<file path="src/rtl/upower_run_ctrl.sv">
// -----------------------------------------------------------------------------
// upower_run_ctrl
//
// Run controller for the uPower core. It decides in which cycles the core
// clock enable is asserted, counts the enabled cycles, and records why the
// last run stopped.
//
// Parameters
//   CNT_W     width of the cycle limit and cycle counter (4..32)
//   STEP_LEN  core cycles executed per accepted step pulse (1..255)
//
// Ports
//   clock        single clock, all state changes on its rising edge
//   reset        synchronous active-high reset
//   start        one-cycle pulse launching a run (mode/max_cycles sampled)
//   mode         00 run-N, 01 free-run, 10 single-step, 11 reserved
//   max_cycles   cycle limit for run-N and single-step
//   step         one-cycle pulse advancing the core in single-step mode
//   halt_req     core retired a halt instruction (sampled while enabled)
//   abort        forces the run to stop
//   core_en      registered clock enable to the core
//   busy         high outside IDLE and DONE
//   done         high in DONE
//   cycle_count  enabled core cycles in the current or last run (saturating)
//   stop_reason  00 none, 01 limit, 10 halt, 11 abort
// -----------------------------------------------------------------------------
module upower_run_ctrl #(
  parameter int CNT_W    = 16,
  parameter int STEP_LEN = 1
) (
  input  logic             clock,
  input  logic             reset,
  input  logic             start,
  input  logic [1:0]       mode,
  input  logic [CNT_W-1:0] max_cycles,
  input  logic             step,
  input  logic             halt_req,
  input  logic             abort,
  output logic             core_en,
  output logic             busy,
  output logic             done,
  output logic [CNT_W-1:0] cycle_count,
  output logic [1:0]       stop_reason
);

  typedef enum logic [2:0] {
    S_IDLE      = 3'd0,
    S_RUN       = 3'd1,
    S_STEP_WAIT = 3'd2,
    S_STEP_EXEC = 3'd3,
    S_DONE      = 3'd4
  } state_t;

  localparam logic [1:0] MODE_RUN_N = 2'b00;
  localparam logic [1:0] MODE_FREE  = 2'b01;
  localparam logic [1:0] MODE_STEP  = 2'b10;
  localparam logic [1:0] MODE_RSVD  = 2'b11;

  localparam logic [1:0] RSN_NONE  = 2'b00;
  localparam logic [1:0] RSN_LIMIT = 2'b01;
  localparam logic [1:0] RSN_HALT  = 2'b10;
  localparam logic [1:0] RSN_ABORT = 2'b11;

  localparam logic [CNT_W-1:0] CNT_ONE   = {{(CNT_W-1){1'b0}}, 1'b1};
  localparam logic [CNT_W-1:0] CNT_MAX   = {CNT_W{1'b1}};
  localparam logic [7:0]       STEP_LAST = 8'(STEP_LEN - 1);

  state_t           state_q, state_d;
  logic [1:0]       mode_q, mode_d;
  logic [CNT_W-1:0] max_q, max_d;
  logic [CNT_W-1:0] count_q, count_d;
  logic [1:0]       reason_q, reason_d;
  logic [7:0]       step_cnt_q, step_cnt_d;
  logic             core_en_q, core_en_d;

  logic             limit_hit;

  // The limit fires in the enabled cycle that brings the count up to
  // max_cycles. A zero limit never reaches RUN/STEP_EXEC in the limited
  // modes, so max_q-1 cannot underflow when it matters.
  assign limit_hit = core_en_q && (mode_q != MODE_FREE) &&
                     (count_q == (max_q - CNT_ONE));

  always_comb begin
    state_d    = state_q;
    mode_d     = mode_q;
    max_d      = max_q;
    reason_d   = reason_q;
    step_cnt_d = step_cnt_q;
    count_d    = count_q;

    // Every enabled cycle is counted, including the one that stops the run.
    if (core_en_q && (count_q != CNT_MAX)) begin
      count_d = count_q + CNT_ONE;
    end

    unique case (state_q)
      S_IDLE, S_DONE: begin
        if (start && (mode != MODE_RSVD)) begin
          mode_d     = mode;
          max_d      = max_cycles;
          count_d    = '0;
          reason_d   = RSN_NONE;
          step_cnt_d = '0;
          if ((mode != MODE_FREE) && (max_cycles == '0)) begin
            state_d  = S_DONE;
            reason_d = RSN_LIMIT;
          end else if (mode == MODE_STEP) begin
            state_d = S_STEP_WAIT;
          end else begin
            state_d = S_RUN;
          end
        end
      end

      S_RUN: begin
        if (abort) begin
          state_d  = S_DONE;
          reason_d = RSN_ABORT;
        end else if (halt_req) begin
          state_d  = S_DONE;
          reason_d = RSN_HALT;
        end else if (limit_hit) begin
          state_d  = S_DONE;
          reason_d = RSN_LIMIT;
        end
      end

      S_STEP_WAIT: begin
        if (abort) begin
          state_d  = S_DONE;
          reason_d = RSN_ABORT;
        end else if (step) begin
          state_d    = S_STEP_EXEC;
          step_cnt_d = '0;
        end
      end

      S_STEP_EXEC: begin
        // step is deliberately not looked at here: pulses during a burst
        // are dropped rather than queued.
        if (abort) begin
          state_d  = S_DONE;
          reason_d = RSN_ABORT;
        end else if (halt_req) begin
          state_d  = S_DONE;
          reason_d = RSN_HALT;
        end else if (limit_hit) begin
          state_d  = S_DONE;
          reason_d = RSN_LIMIT;
        end else if (step_cnt_q == STEP_LAST) begin
          state_d = S_STEP_WAIT;
        end else begin
          step_cnt_d = step_cnt_q + 8'd1;
        end
      end

      default: begin
        state_d = S_IDLE;
      end
    endcase

    // core_en is registered from the next state so it lines up exactly with
    // the RUN and STEP_EXEC cycles.
    core_en_d = (state_d == S_RUN) || (state_d == S_STEP_EXEC);
  end

  always_ff @(posedge clock) begin
    if (reset) begin
      state_q    <= S_IDLE;
      mode_q     <= MODE_RUN_N;
      max_q      <= '0;
      count_q    <= '0;
      reason_q   <= RSN_NONE;
      step_cnt_q <= '0;
      core_en_q  <= 1'b0;
    end else begin
      state_q    <= state_d;
      mode_q     <= mode_d;
      max_q      <= max_d;
      count_q    <= count_d;
      reason_q   <= reason_d;
      step_cnt_q <= step_cnt_d;
      core_en_q  <= core_en_d;
    end
  end

  assign core_en     = core_en_q;
  assign busy        = (state_q != S_IDLE) && (state_q != S_DONE);
  assign done        = (state_q == S_DONE);
  assign cycle_count = count_q;
  assign stop_reason = reason_q;

endmodule

</file>
<file path="config.mk">
export PLATFORM = asap7
export DESIGN_NAME = upower_run_ctrl
export DESIGN_NICKNAME = d
export VERILOG_FILES = /design/src/rtl/upower_run_ctrl.sv
export SDC_FILE = /design/constraint.sdc
export NUM_CORES = 1
export LEC_CHECK = 0
export ABC_AREA = 1
export BUFFER_PORTS_ARGS = -buffer_cell BUFx2_ASAP7_75t_R
export CORE_ASPECT_RATIO = 0.75
export CORE_MARGIN = 1
export CORE_UTILIZATION = 49
export CORNER = TC
export CTS_BUF_LIST = BUFx8_ASAP7_75t_R
export DETAILED_ROUTE_END_ITERATION = 8
export PLACE_DENSITY = 0.71
export SETUP_SLACK_MARGIN = 40.0
export SLEW_MARGIN = 10
export SYNTH_ARGS = -nofsm -noshare
export SYNTH_HDL_FRONTEND = slang
export SYNTH_SLANG_ARGS = --single-unit
</file>
<file path="constraint.sdc">
# times in ps, capacitances in fF
create_clock -name clock -period 430 [get_ports clock]
set_input_delay 86 -clock clock [delete_from_list [all_inputs] [get_ports clock]]
set_output_delay 86 -clock clock [all_outputs]
set_load 3 [all_outputs]
</file>
# Yosys cells after proc, flatten, opt, wreduce, memory -nomap -nowiden

Cells that the tools add are included.

Register bits: 48
Input bits: 24
Memories: 0
Output and inout port bits: 21
Word-level logic and storage cells: 81
RAM bits: 0
Memory bits (read-only): 0
Latch bits: 0

Add/subtract/negate cells: 3
Reductions and logical operators: 18
Bitwise operators: 0
Order comparisons: 0
Divide/modulo/power cells: 0
Multiply operators: 0
Eq/ne operators: 22
Mux-type cells: 31
Shifts and indexed selects: 0

Operators with widths:

| cell                                                                     | number |
|---|---|
| 8-bit two-way mux                                                        | 7 |
| 16-bit two-way mux                                                       | 3 |
| 3-bit two-way mux                                                        | 11 |
| 8-bit one-hot mux with 3 select lines                                    | 1 |
| 2-bit inequality test (second input constant)                            | 9 |
| 16-bit by 1-bit adder with 16-bit output (second input constant)         | 1 |
| 16-bit equality test                                                     | 1 |
| 16-bit logical NOT                                                       | 1 |
| 16-bit inequality test (second input constant)                           | 1 |
| 16-bit by 1-bit subtractor with 16-bit output (second input constant)    | 1 |
| 2-bit two-way mux                                                        | 6 |
| 3-bit one-hot mux with 4 select lines                                    | 1 |
| 3-bit by 2-bit equality test with 1-bit output (second input constant)   | 3 |
| 3-bit nonzero test                                                       | 3 |
| 8-bit by 1-bit adder with 8-bit output (second input constant)           | 1 |
| 8-bit logical NOT                                                        | 1 |
| 8-bit AND reduction                                                      | 1 |
| 3-bit by 1-bit equality test with 1-bit output (second input constant)   | 2 |
| 1-bit logical AND                                                        | 6 |
| 2-bit one-hot mux with 3 select lines                                    | 1 |
| 2-bit by 1-bit inequality test with 1-bit output (second input constant) | 2 |
| 4-bit by 1-bit inequality test with 1-bit output (second input constant) | 1 |
| 4-bit AND reduction                                                      | 1 |
| 2-bit OR reduction                                                       | 2 |
| other kinds (7)                                                          | 7 |

# Longest topological paths before layout

Gate-level depths: netlist of the first run.

Depth in word-level cells: 9
Gate-level depth with buffers: 15
Gate-level depth less buffers: 14

# Worst setup path after synthesis of the first run

Ideal clock, no wire load.

Path kind: reg-to-reg
From: reg max_q[1]
To: reg step_cnt_q[6]
Arrival: 362.4 ps
Setup time: 20.2 ps
Buffers on the path: 1
Stages on the path, launching flop included: 16
Required time: 409.8 ps
Setup slack: 47.4 ps
Clock period less this slack: 382.6 ps
Cell sequence: DFFHQNx1 > NAND2x2 > NOR2x2 > NAND2x1 > NOR2x1 > XOR2x2 > NOR2x1 > NAND2x1 > NOR2x1 > NAND2x2 > NOR2x2 > AOI21x1 > INVx4 > BUFx12f > AND2x4 > NOR2x2

Word-level cells in the longest chain between the ends: 5

RTL lines:

| element                                       | RTL line | RTL |
|---|---|---|
| start, declared                               | 70       | `logic [CNT_W-1:0] max_q, max_d;` |
| start signal, assigned                        | 180      | `max_q <= max_d;` |
| 16-bit by 1-bit subtractor with 16-bit output | 82       | `(count_q == (max_q - CNT_ONE));` |
| 16-bit equality test                          | 82       |  |
| 1-bit logical AND                             | 81       | `assign limit_hit = core_en_q && (mode_q != MODE_FREE) &&` |
| 2-bit inequality test (no line)               | n/a      |  |
| 8-bit AND reduction (no line)                 | n/a      |  |
| end signal, assigned                          | 183      | `step_cnt_q <= step_cnt_d;` |
| end, declared                                 | 73       | `logic [7:0] step_cnt_q, step_cnt_d;` |

No other way between the ends.
A chain may end at the register's enable or synchronous reset.

# Worst setup path after layout of the first run

From: reg max_q[4]
To: reg step_cnt_q[0]

Same word-level chain as after synthesis.

==> impl_metrics.prom, run 1 <==
# TYPE chip_impl_metric gauge
chip_impl_info{name="status",value="complete, no violations"} 1
chip_impl_metric{name="power_density",unit="nW/µm²"} 6260
chip_impl_metric{name="seq_area_frac_synth",unit="%"} 28.6
chip_impl_metric{name="setup-violations-final",unit=""} 0
chip_impl_metric{name="placed_cells_incl_taps",unit=""} 498
chip_impl_metric{name="detail-route-antenna-nets",unit=""} 0
chip_impl_metric{name="boundaryPins",unit=""} 45
chip_impl_metric{name="initial_utilization",unit="%"} 50.3
chip_impl_metric{name="cts_htree_levels",unit=""} 2
chip_impl_metric{name="die_width",unit="µm"} 13.4
chip_impl_metric{name="vias",unit=""} 3303
chip_impl_info{name="rsz_0062_raised_after_global_routing",value="no"} 1
chip_impl_metric{name="final.min_clock_period",unit="ps"} 373
chip_impl_metric{name="detail_route.first_pass.iterations",unit=""} 2
chip_impl_metric{name="timing_max_transition_violations_final",unit=""} 0
chip_impl_metric{name="grt_first_pass_wirelength",unit="µm"} 1440
chip_impl_metric{name="utilization",unit="%"} 56.2
chip_impl_metric{name="worst-slew-pin-transition",unit="ps"} 132
chip_impl_info{name="critPathLaunchType",value="flip-flop"} 1
chip_impl_metric{name="globalRouteOverflowTotal",unit=""} 0
chip_impl_metric{name="final_layout_size_suffix_gt1_share",unit="%"} 32.0
chip_impl_info{name="cts-root-buf",value="BUFx8_ASAP7_75t_R"} 1
chip_impl_metric{name="syn_inst",unit=""} 397
chip_impl_metric{name="stdcell_area",unit="µm²"} 53.6
chip_impl_metric{name="synthesis.nets",unit=""} 421
chip_impl_metric{name="chipHeight",unit="µm"} 10.6
chip_impl_metric{name="hpwl",unit="µm"} 706
chip_impl_metric{name="dp_slack",unit="ps"} 49.7
chip_impl_metric{name="relSlewSlack",unit="%"} 58.7
chip_impl_metric{name="cts_inserted_buffers",unit=""} 5
chip_impl_metric{name="num-nets-final",unit=""} 468
chip_impl_metric{name="max_freq",unit="MHz"} 2680
chip_impl_metric{name="worst_hold_check_slack",unit="ps"} 56.0
chip_impl_metric{name="holdBufCountCts",unit=""} 0
chip_impl_metric{name="post-route-worst-setup-slack",unit="ps"} 57.3
chip_impl_info{name="timing.critical_path.cells",value="NAND2x2 -> NOR2x1 -> NAND2x1 -> NOR2x1 -> XOR2x2 -> NOR2x1 -> NAND2x1 -> NOR2x1 -> NAND2x2 -> NOR2x2 -> AOI21x1 -> INVx4 -> AND2x2 -> NOR2x1"} 1
chip_impl_metric{name="worst_setup_hold_path_clk_slew",unit="ps"} 17
chip_impl_info{name="flip_flop_cell_with_the_highest_count_after_synthesis",value="DFFHQNx1_ASAP7_75t_R"} 1
chip_impl_metric{name="cellLeakagePower",unit="nW"} 45.4
chip_impl_info{name="critPathCaptureType",value="flip-flop"} 1
chip_impl_metric{name="placed_cell_area",unit="µm²"} 52.3
chip_impl_metric{name="drt_iter0_drc",unit=""} 50
chip_impl_info{name="cell_mode_on_critical_path",value="NOR2x1_ASAP7_75t_R"} 1
chip_impl_metric{name="timing_hold_violations_final",unit=""} 0
chip_impl_metric{name="route.detailed.wl_per_inst",unit="µm"} 1.69
chip_impl_metric{name="fp-row-count",unit=""} 31
chip_impl_metric{name="async_flop_share",unit="%"} 0
chip_impl_metric{name="worst-r2r-setup-slack",unit="ps"} 57
chip_impl_metric{name="synth.yosys.warnings",unit=""} 1
chip_impl_metric{name="routed_via_density",unit=""} 6.53
chip_impl_metric{name="cts_max_path_buffers",unit=""} 2
chip_impl_metric{name="postRouteWirelength",unit="µm"} 855
chip_impl_metric{name="final-instance-count-excl-fill",unit=""} 506
chip_impl_metric{name="ir_worst_vdd",unit="V"} 0.00200
chip_impl_metric{name="mean_syn_cell_area",unit="µm²"} 0.121
chip_impl_info{name="cell_with_the_largest_stage_delay_on_the_worst_path",value="DFFHQNx1_ASAP7_75t_R"} 1
chip_impl_metric{name="skew",unit="ps"} 2.80
chip_impl_info{name="hold_path_class",value="flip-flop to flip-flop"} 1
chip_impl_metric{name="antenna_cells",unit=""} 0
chip_impl_metric{name="total_number_of_clock_tree_sinks",unit=""} 47
chip_impl_metric{name="fin_setup_tns",unit="ps"} 0
chip_impl_metric{name="post-route-drc-count",unit=""} 0
chip_impl_metric{name="design.die.area",unit="µm²"} 142
chip_impl_metric{name="flow.area_growth_from_synthesis",unit="%"} 11.7
chip_impl_metric{name="port-buffer-count",unit=""} 44
chip_impl_metric{name="clkLatencyLatePin",unit="ps"} 49
chip_impl_metric{name="timing.final.crit_share",unit="%"} 86.7
chip_impl_metric{name="max_fo_critical_path",unit=""} 12
chip_impl_info{name="tritoncts",value="built"} 1
chip_impl_info{name="crit_type",value="flip-flop to flip-flop"} 1
chip_impl_metric{name="drv.max_cap_violation_count",unit=""} 0
chip_impl_metric{name="place.gp.congestion",unit=""} 0.554
chip_impl_metric{name="via_count_of_the_first_global_routing_pass",unit=""} 3138
chip_impl_metric{name="grt_start_max_net_pins",unit=""} 30
chip_impl_metric{name="postSynthRegisterBits",unit=""} 47
chip_impl_metric{name="arrival",unit="ps"} 410
chip_impl_metric{name="placeableCoreArea",unit="µm²"} 95.4
chip_impl_metric{name="power.total",unit="mW"} 0.335
chip_impl_metric{name="required",unit="ps"} 467
chip_impl_metric{name="netlist-cell-type-count",unit=""} 35
chip_impl_metric{name="grt.total_usage",unit="%"} 7.81
chip_impl_metric{name="critical-path-max-stage-delay",unit="ps"} 76
chip_impl_metric{name="synth_area",unit="µm²"} 47.9
==> kinds of logic after synthesis <==
kind of cell | after synthesis | share of synthesized area (%)
and+or+nand+nor | 165 | 34.5
AOI/OAI and AO/OA | 91 | 20.6
buffers and inverters | 69 | 7.82
DFF | 47 | 28.6
xor gates and xnor gates | 25 | 8.55
==> report_power, final <==
group	total, mW	internal (mW)	switching, mW
sequential	0.148	0.139	0.00952
combinational	0.0964	0.0445	0.0518
clock	0.0905	0.0481	0.0424
total	0.335	0.231	0.104
==> critical path: cells and delay by family (launching register included) <==
kind | cells | cell delay [ps]
flops | 1 | 76
compound gates | 1 | 24
xor+xnor | 1 | 35
simple gates | 11 | 199
buf+inv | 1 | 23
==> metal layers <==
metal  track usage [%]  routed length [µm]  up-vias
M5                2.19                  25        2
M2                18.9                 382     1782
M3                14.5                 388      126
M1                   -                   -     1363
M6                   0                   0        0
M7                   0                   0        -
M4                2.60                  59       30
==> placed cells by master (no fill, tap or decap), drive strengths merged <==
master and instances:
AND2 18, AND3 26, AND4 5, AO21 13
AO22 1, AOI21 31, AOI22 1, BUF 57
DFFHQN 47, INV 59, NAND2 41, NAND3 7
NOR2 52, NOR3 4, OA21 28, OA211 1
OAI21 16, OR2 1, OR3 6, OR4 3
OR5 2, XNOR2 7, XOR2 18
==> flip-flops by register name, indices dropped and copies added (netlist names) <==
signal and count:
max_q 16, mode_q 2, step_cnt_q 8, cycle_count 16, stop_reason 2, state_q 3
==> synth_stat cells, types with 3 or more instances <==
| master | instances | area, µm² |
|---|---|---|
| AND4x1_ASAP7_75t_R | 5 | 0.510 |
| NAND3x1_ASAP7_75t_R | 5 | 0.802 |
| NOR3x1_ASAP7_75t_R | 4 | 0.642 |
| BUFx2_ASAP7_75t_R | 6 | 0.437 |
| NAND2x1_ASAP7_75t_R | 36 | 3.15 |
| AND2x2_ASAP7_75t_R | 16 | 1.40 |
| XNOR2x2_ASAP7_75t_R | 6 | 0.962 |
| OR4x1_ASAP7_75t_R | 3 | 0.306 |
| DFFHQNx1_ASAP7_75t_R | 47 | 13.7 |
| AO21x1_ASAP7_75t_R | 13 | 1.14 |
| INVx1_ASAP7_75t_R | 56 | 2.45 |
| OAI21x1_ASAP7_75t_R | 16 | 1.87 |
| NOR2x1_ASAP7_75t_R | 45 | 3.94 |
| XOR2x1_ASAP7_75t_R | 5 | 0.875 |
| NOR2x2_ASAP7_75t_R | 7 | 1.02 |
| AOI21x1_ASAP7_75t_R | 31 | 3.62 |
| OR3x1_ASAP7_75t_R | 6 | 0.525 |
| XOR2x2_ASAP7_75t_R | 13 | 2.08 |
| OA21x2_ASAP7_75t_R | 28 | 2.86 |
| NAND2x2_ASAP7_75t_R | 5 | 0.729 |
| AND3x1_ASAP7_75t_R | 26 | 2.27 |
==> cell type report <==
cell class,instances,area [µm²]
timing repair buffer,51,3.82
sequential,47,13.7
multi-input combinational,281,30.5
clock buffer,6,1.05
fill,546,41.8
inverter,58,2.61
tap,62,1.81
clock inverter,1,0.0583
==> path summary, 6_finish.rpt <==
kind | start | end | depth (start not counted)
min | mode_q[1]$_SDFFE_PP0P_ | mode_q[1]$_SDFFE_PP0P_ | 1
min reg2reg | mode_q[1]$_SDFFE_PP0P_ | mode_q[1]$_SDFFE_PP0P_ | 1
max | max_q[4]$_SDFFE_PP0P_ | step_cnt_q[0]$_SDFFE_PP0P_ | 14
max reg2reg | max_q[4]$_SDFFE_PP0P_ | step_cnt_q[0]$_SDFFE_PP0P_ | 14
==> timing repair <==
action / in CTS / in global routing
gates resized for setup: 0 / 1
setup buffers: 0 / 1
setup endpoints to repair: 0 / 4
endpoints found under the hold margin: 0 / 0
Note: power is estimated with default switching activity, not from simulation.
==> inputs of run 2 (changes only) <==
--- a/config.mk
+++ b/config.mk
@@ -13,7 +13,7 @@
 export CORNER = TC
 export CTS_BUF_LIST = BUFx8_ASAP7_75t_R
 export DETAILED_ROUTE_END_ITERATION = 8
-export PLACE_DENSITY = 0.71
+export PLACE_DENSITY = 0.75
 export SETUP_SLACK_MARGIN = 40.0
 export SLEW_MARGIN = 10
 export SYNTH_ARGS = -nofsm -noshare
==> run 2 against run 1 <==
Compared with the run above: maximum frequency decreased by 0.84%; die area unchanged; final area decreased by 0.35%; clock power about the same; power about the same; via count decreased by 1.5%; sequential share of layout area increased by 0.064 points; combinational power decreased by 0.6%.
==> impl_metrics.prom, run 2 (synthesis results as in run 1) <==
# TYPE chip_impl_metric gauge
chip_impl_metric{name="cp_num_buf_inv",unit=""} 1
chip_impl_metric{name="max_freq",unit="MHz"} 2660
chip_impl_metric{name="num-nets-final",unit=""} 466
chip_impl_info{name="hold_path_class",value="flip-flop to flip-flop"} 1
chip_impl_metric{name="grt_start_max_net_pins",unit=""} 30
chip_impl_metric{name="placed_cells_incl_taps",unit=""} 497
chip_impl_metric{name="post_cts_resize_count",unit=""} 0
chip_impl_metric{name="design.die.area",unit="µm²"} 142
chip_impl_metric{name="detail_route.first_pass.iterations",unit=""} 4
chip_impl_metric{name="worst-r2r-setup-slack",unit="ps"} 54
chip_impl_info{name="timing.critical_path.cells",value="NAND2x2 -> NOR2x1 -> NAND2x1 -> NOR2x1 -> XOR2x2 -> NOR2x1 -> NAND2x1 -> NOR2x1 -> NAND2x2 -> NOR2x2 -> AOI21x1 -> INVx4 -> AND2x2 -> NOR2x1"} 1
chip_impl_metric{name="required",unit="ps"} 467
chip_impl_info{name="critical-path-top-delay-family",value="simple AND/OR/NAND/NOR gates"} 1
chip_impl_metric{name="grt.total_usage",unit="%"} 7.63
chip_impl_info{name="critPathCaptureType",value="flip-flop"} 1
chip_impl_metric{name="drv.max_cap_violation_count",unit=""} 0
chip_impl_metric{name="worstRegToRegCells",unit=""} 14
chip_impl_metric{name="fin_setup_tns",unit="ps"} 0
chip_impl_metric{name="cts_inserted_buffers",unit=""} 5
chip_impl_metric{name="timing.final.crit_share",unit="%"} 87.4
chip_impl_metric{name="stdcell_area",unit="µm²"} 53.4
chip_impl_metric{name="routed_via_density",unit=""} 6.45
chip_impl_metric{name="cellLeakagePower",unit="nW"} 45.1
chip_impl_metric{name="power.total",unit="mW"} 0.335
chip_impl_metric{name="hpwl",unit="µm"} 687
chip_impl_metric{name="post_cts.repair.setup_buffers",unit=""} 0
chip_impl_metric{name="p_clk_share",unit="%"} 27.1
chip_impl_metric{name="intPower",unit="mW"} 0.231
chip_impl_metric{name="via_count_of_the_first_global_routing_pass",unit=""} 3173
chip_impl_metric{name="worst-slew-pin-transition",unit="ps"} 137
chip_impl_info{name="min_from",value="mode_q[1]$_SDFFE_PP0P_"} 1
chip_impl_metric{name="placeableCoreArea",unit="µm²"} 95.4
chip_impl_metric{name="power_density",unit="nW/µm²"} 6280
chip_impl_metric{name="post-route-drc-count",unit=""} 0
chip_impl_metric{name="arrival",unit="ps"} 412
chip_impl_info{name="reg2reg_from",value="max_q[4]$_SDFFE_PP0P_"} 1
chip_impl_metric{name="drt_iter0_drc",unit=""} 63
chip_impl_info{name="layout_common_cells",value="INVx1_ASAP7_75t_R, DFFHQNx1_ASAP7_75t_R, NOR2x1_ASAP7_75t_R"} 1
chip_impl_info{name="crit_type",value="flip-flop to flip-flop"} 1
chip_impl_info{name="status",value="complete, no violations"} 1
chip_impl_metric{name="placed_cell_area",unit="µm²"} 52.3
chip_impl_metric{name="flow.area_growth_from_synthesis",unit="%"} 11.3
chip_impl_metric{name="dp_slack",unit="ps"} 49.4
chip_impl_metric{name="place.gp.congestion",unit=""} 0.537
chip_impl_metric{name="boundaryPins",unit=""} 45
chip_impl_metric{name="chipHeight",unit="µm"} 10.6
chip_impl_metric{name="postRouteWirelength",unit="µm"} 843
chip_impl_metric{name="vias",unit=""} 3253
chip_impl_metric{name="fp-row-count",unit=""} 31
chip_impl_info{name="cell_mode_on_critical_path",value="NOR2x1_ASAP7_75t_R"} 1
chip_impl_metric{name="skew",unit="ps"} 2.58
chip_impl_info{name="cell_with_the_largest_stage_delay_on_the_worst_path",value="DFFHQNx1_ASAP7_75t_R"} 1
chip_impl_metric{name="holdBufCountCts",unit=""} 0
chip_impl_metric{name="switch_share",unit="%"} 31.0
chip_impl_metric{name="relSlewSlack",unit="%"} 57.2
chip_impl_metric{name="power.switching",unit="mW"} 0.104
chip_impl_info{name="r2r-end",value="step_cnt_q[1]$_SDFFE_PP0P_"} 1
chip_impl_metric{name="route.detailed.wl_per_inst",unit="µm"} 1.67
chip_impl_metric{name="detail-route-antenna-nets",unit=""} 0
chip_impl_metric{name="max_fo_critical_path",unit=""} 12
chip_impl_metric{name="antenna_cells",unit=""} 0
chip_impl_metric{name="utilization",unit="%"} 56.0
chip_impl_metric{name="timing_max_transition_violations_final",unit=""} 0
chip_impl_metric{name="final.min_clock_period",unit="ps"} 376
chip_impl_metric{name="setup-violations-final",unit=""} 0
chip_impl_metric{name="worst_setup_hold_path_clk_slew",unit="ps"} 18
chip_impl_metric{name="final-instance-count-excl-fill",unit=""} 504
chip_impl_metric{name="holdPathStages",unit=""} 1
chip_impl_metric{name="cts_max_path_buffers",unit=""} 2
chip_impl_info{name="rsz_0062_raised_after_global_routing",value="no"} 1
chip_impl_metric{name="total_number_of_clock_tree_sinks",unit=""} 47
chip_impl_info{name="leading_cell_type_in_the_layout_fill_and_taps_excluded",value="INVx1_ASAP7_75t_R"} 1
chip_impl_metric{name="port-buffer-count",unit=""} 44
chip_impl_info{name="timing.hold.worst_endpoint",value="mode_q[1]$_SDFFE_PP0P_"} 1
chip_impl_metric{name="critical-path-max-stage-delay",unit="ps"} 77
chip_impl_metric{name="ir_worst_vdd",unit="V"} 0.00240
chip_impl_metric{name="die_width",unit="µm"} 13.4
chip_impl_metric{name="worst_hold_check_slack",unit="ps"} 56.2
chip_impl_metric{name="cts_htree_levels",unit=""} 2
chip_impl_metric{name="power_frac_comb",unit="%"} 28.6
chip_impl_info{name="cts-root-buf",value="BUFx8_ASAP7_75t_R"} 1
chip_impl_metric{name="clkLatencyLatePin",unit="ps"} 49
chip_impl_metric{name="share_seq_of_total_power",unit="%"} 44.3
chip_impl_metric{name="final_layout_size_suffix_gt1_share",unit="%"} 31.4
chip_impl_metric{name="timing_hold_violations_final",unit=""} 0
chip_impl_metric{name="grt_first_pass_wirelength",unit="µm"} 1410
chip_impl_metric{name="globalRouteOverflowTotal",unit=""} 0
chip_impl_metric{name="post-route-worst-setup-slack",unit="ps"} 54.2
chip_impl_info{name="critPathLaunchType",value="flip-flop"} 1
chip_impl_info{name="tritoncts",value="built"} 1
chip_impl_metric{name="initial_utilization",unit="%"} 50.3
[run 2: changes by cell type in the layout (fill, tap and decap cells not counted)]
cell / before / now
DFFHQNx1_ASAP7_75t_R: 46 / 47
BUFx3_ASAP7_75t_R: 7 / 5
DFFHQNx2_ASAP7_75t_R: 1 / 0
[run 2: worst max-delay path by stage]
stage                          startpoint                          to  slack, ps  cells after the start
finish              max_q[4]$_SDFFE_PP0P_  step_cnt_q[1]$_SDFFE_PP0P_         54                     14
CTS                 max_q[1]$_SDFFE_PP0P_  step_cnt_q[1]$_SDFFE_PP0P_         54                     14
detailed placement  max_q[1]$_SDFFE_PP0P_  step_cnt_q[1]$_SDFFE_PP0P_         49                     14
global route        max_q[1]$_SDFFE_PP0P_  step_cnt_q[1]$_SDFFE_PP0P_         40                     14
global placement    max_q[1]$_SDFFE_PP0P_  step_cnt_q[1]$_SDFFE_PP0P_         56                     14
floorplan           max_q[1]$_SDFFE_PP0P_  step_cnt_q[6]$_SDFFE_PP0P_         47                     15
[run 2: power groups by stage]
stage | combinational (mW) | sequential, mW | clock [mW]
after CTS | 0.0962 | 0.149 | 0.0916
after detailed placement | 0.0959 | 0.153 | 0
after global routing | 0.100 | 0.149 | 0.0954
after floorplan | 0.0859 | 0.151 | 0
final | 0.0958 | 0.148 | 0.0907
after global placement | 0.0950 | 0.153 | 0
[run 2: area by class of cell]
cell class | count | area [µm²]
clock buffers | 6 | 1.05
flip-flops and latches | 47 | 13.7
repair buffers | 49 | 3.65
clock inverters | 1 | 0.0583
fillers | 530 | 42.0
multi-input cells | 281 | 30.5
well taps | 62 | 1.81
inverters | 58 | 2.61
[run 2: routing by layer]
metal / share of wire [%] / wire length, µm / GRT usage, % / vias to the layer above
M1: - / - / - / 1358
M2: 45 / 378 / 19.0 / 1720
M3: 45 / 378 / 14.1 / 141
M4: 7.1 / 60 / 2.15 / 34
M5: 3.1 / 26 / 2.01 / 0
M6: 0 / 0 / 0 / 0
M7: 0 / 0 / 0 / -
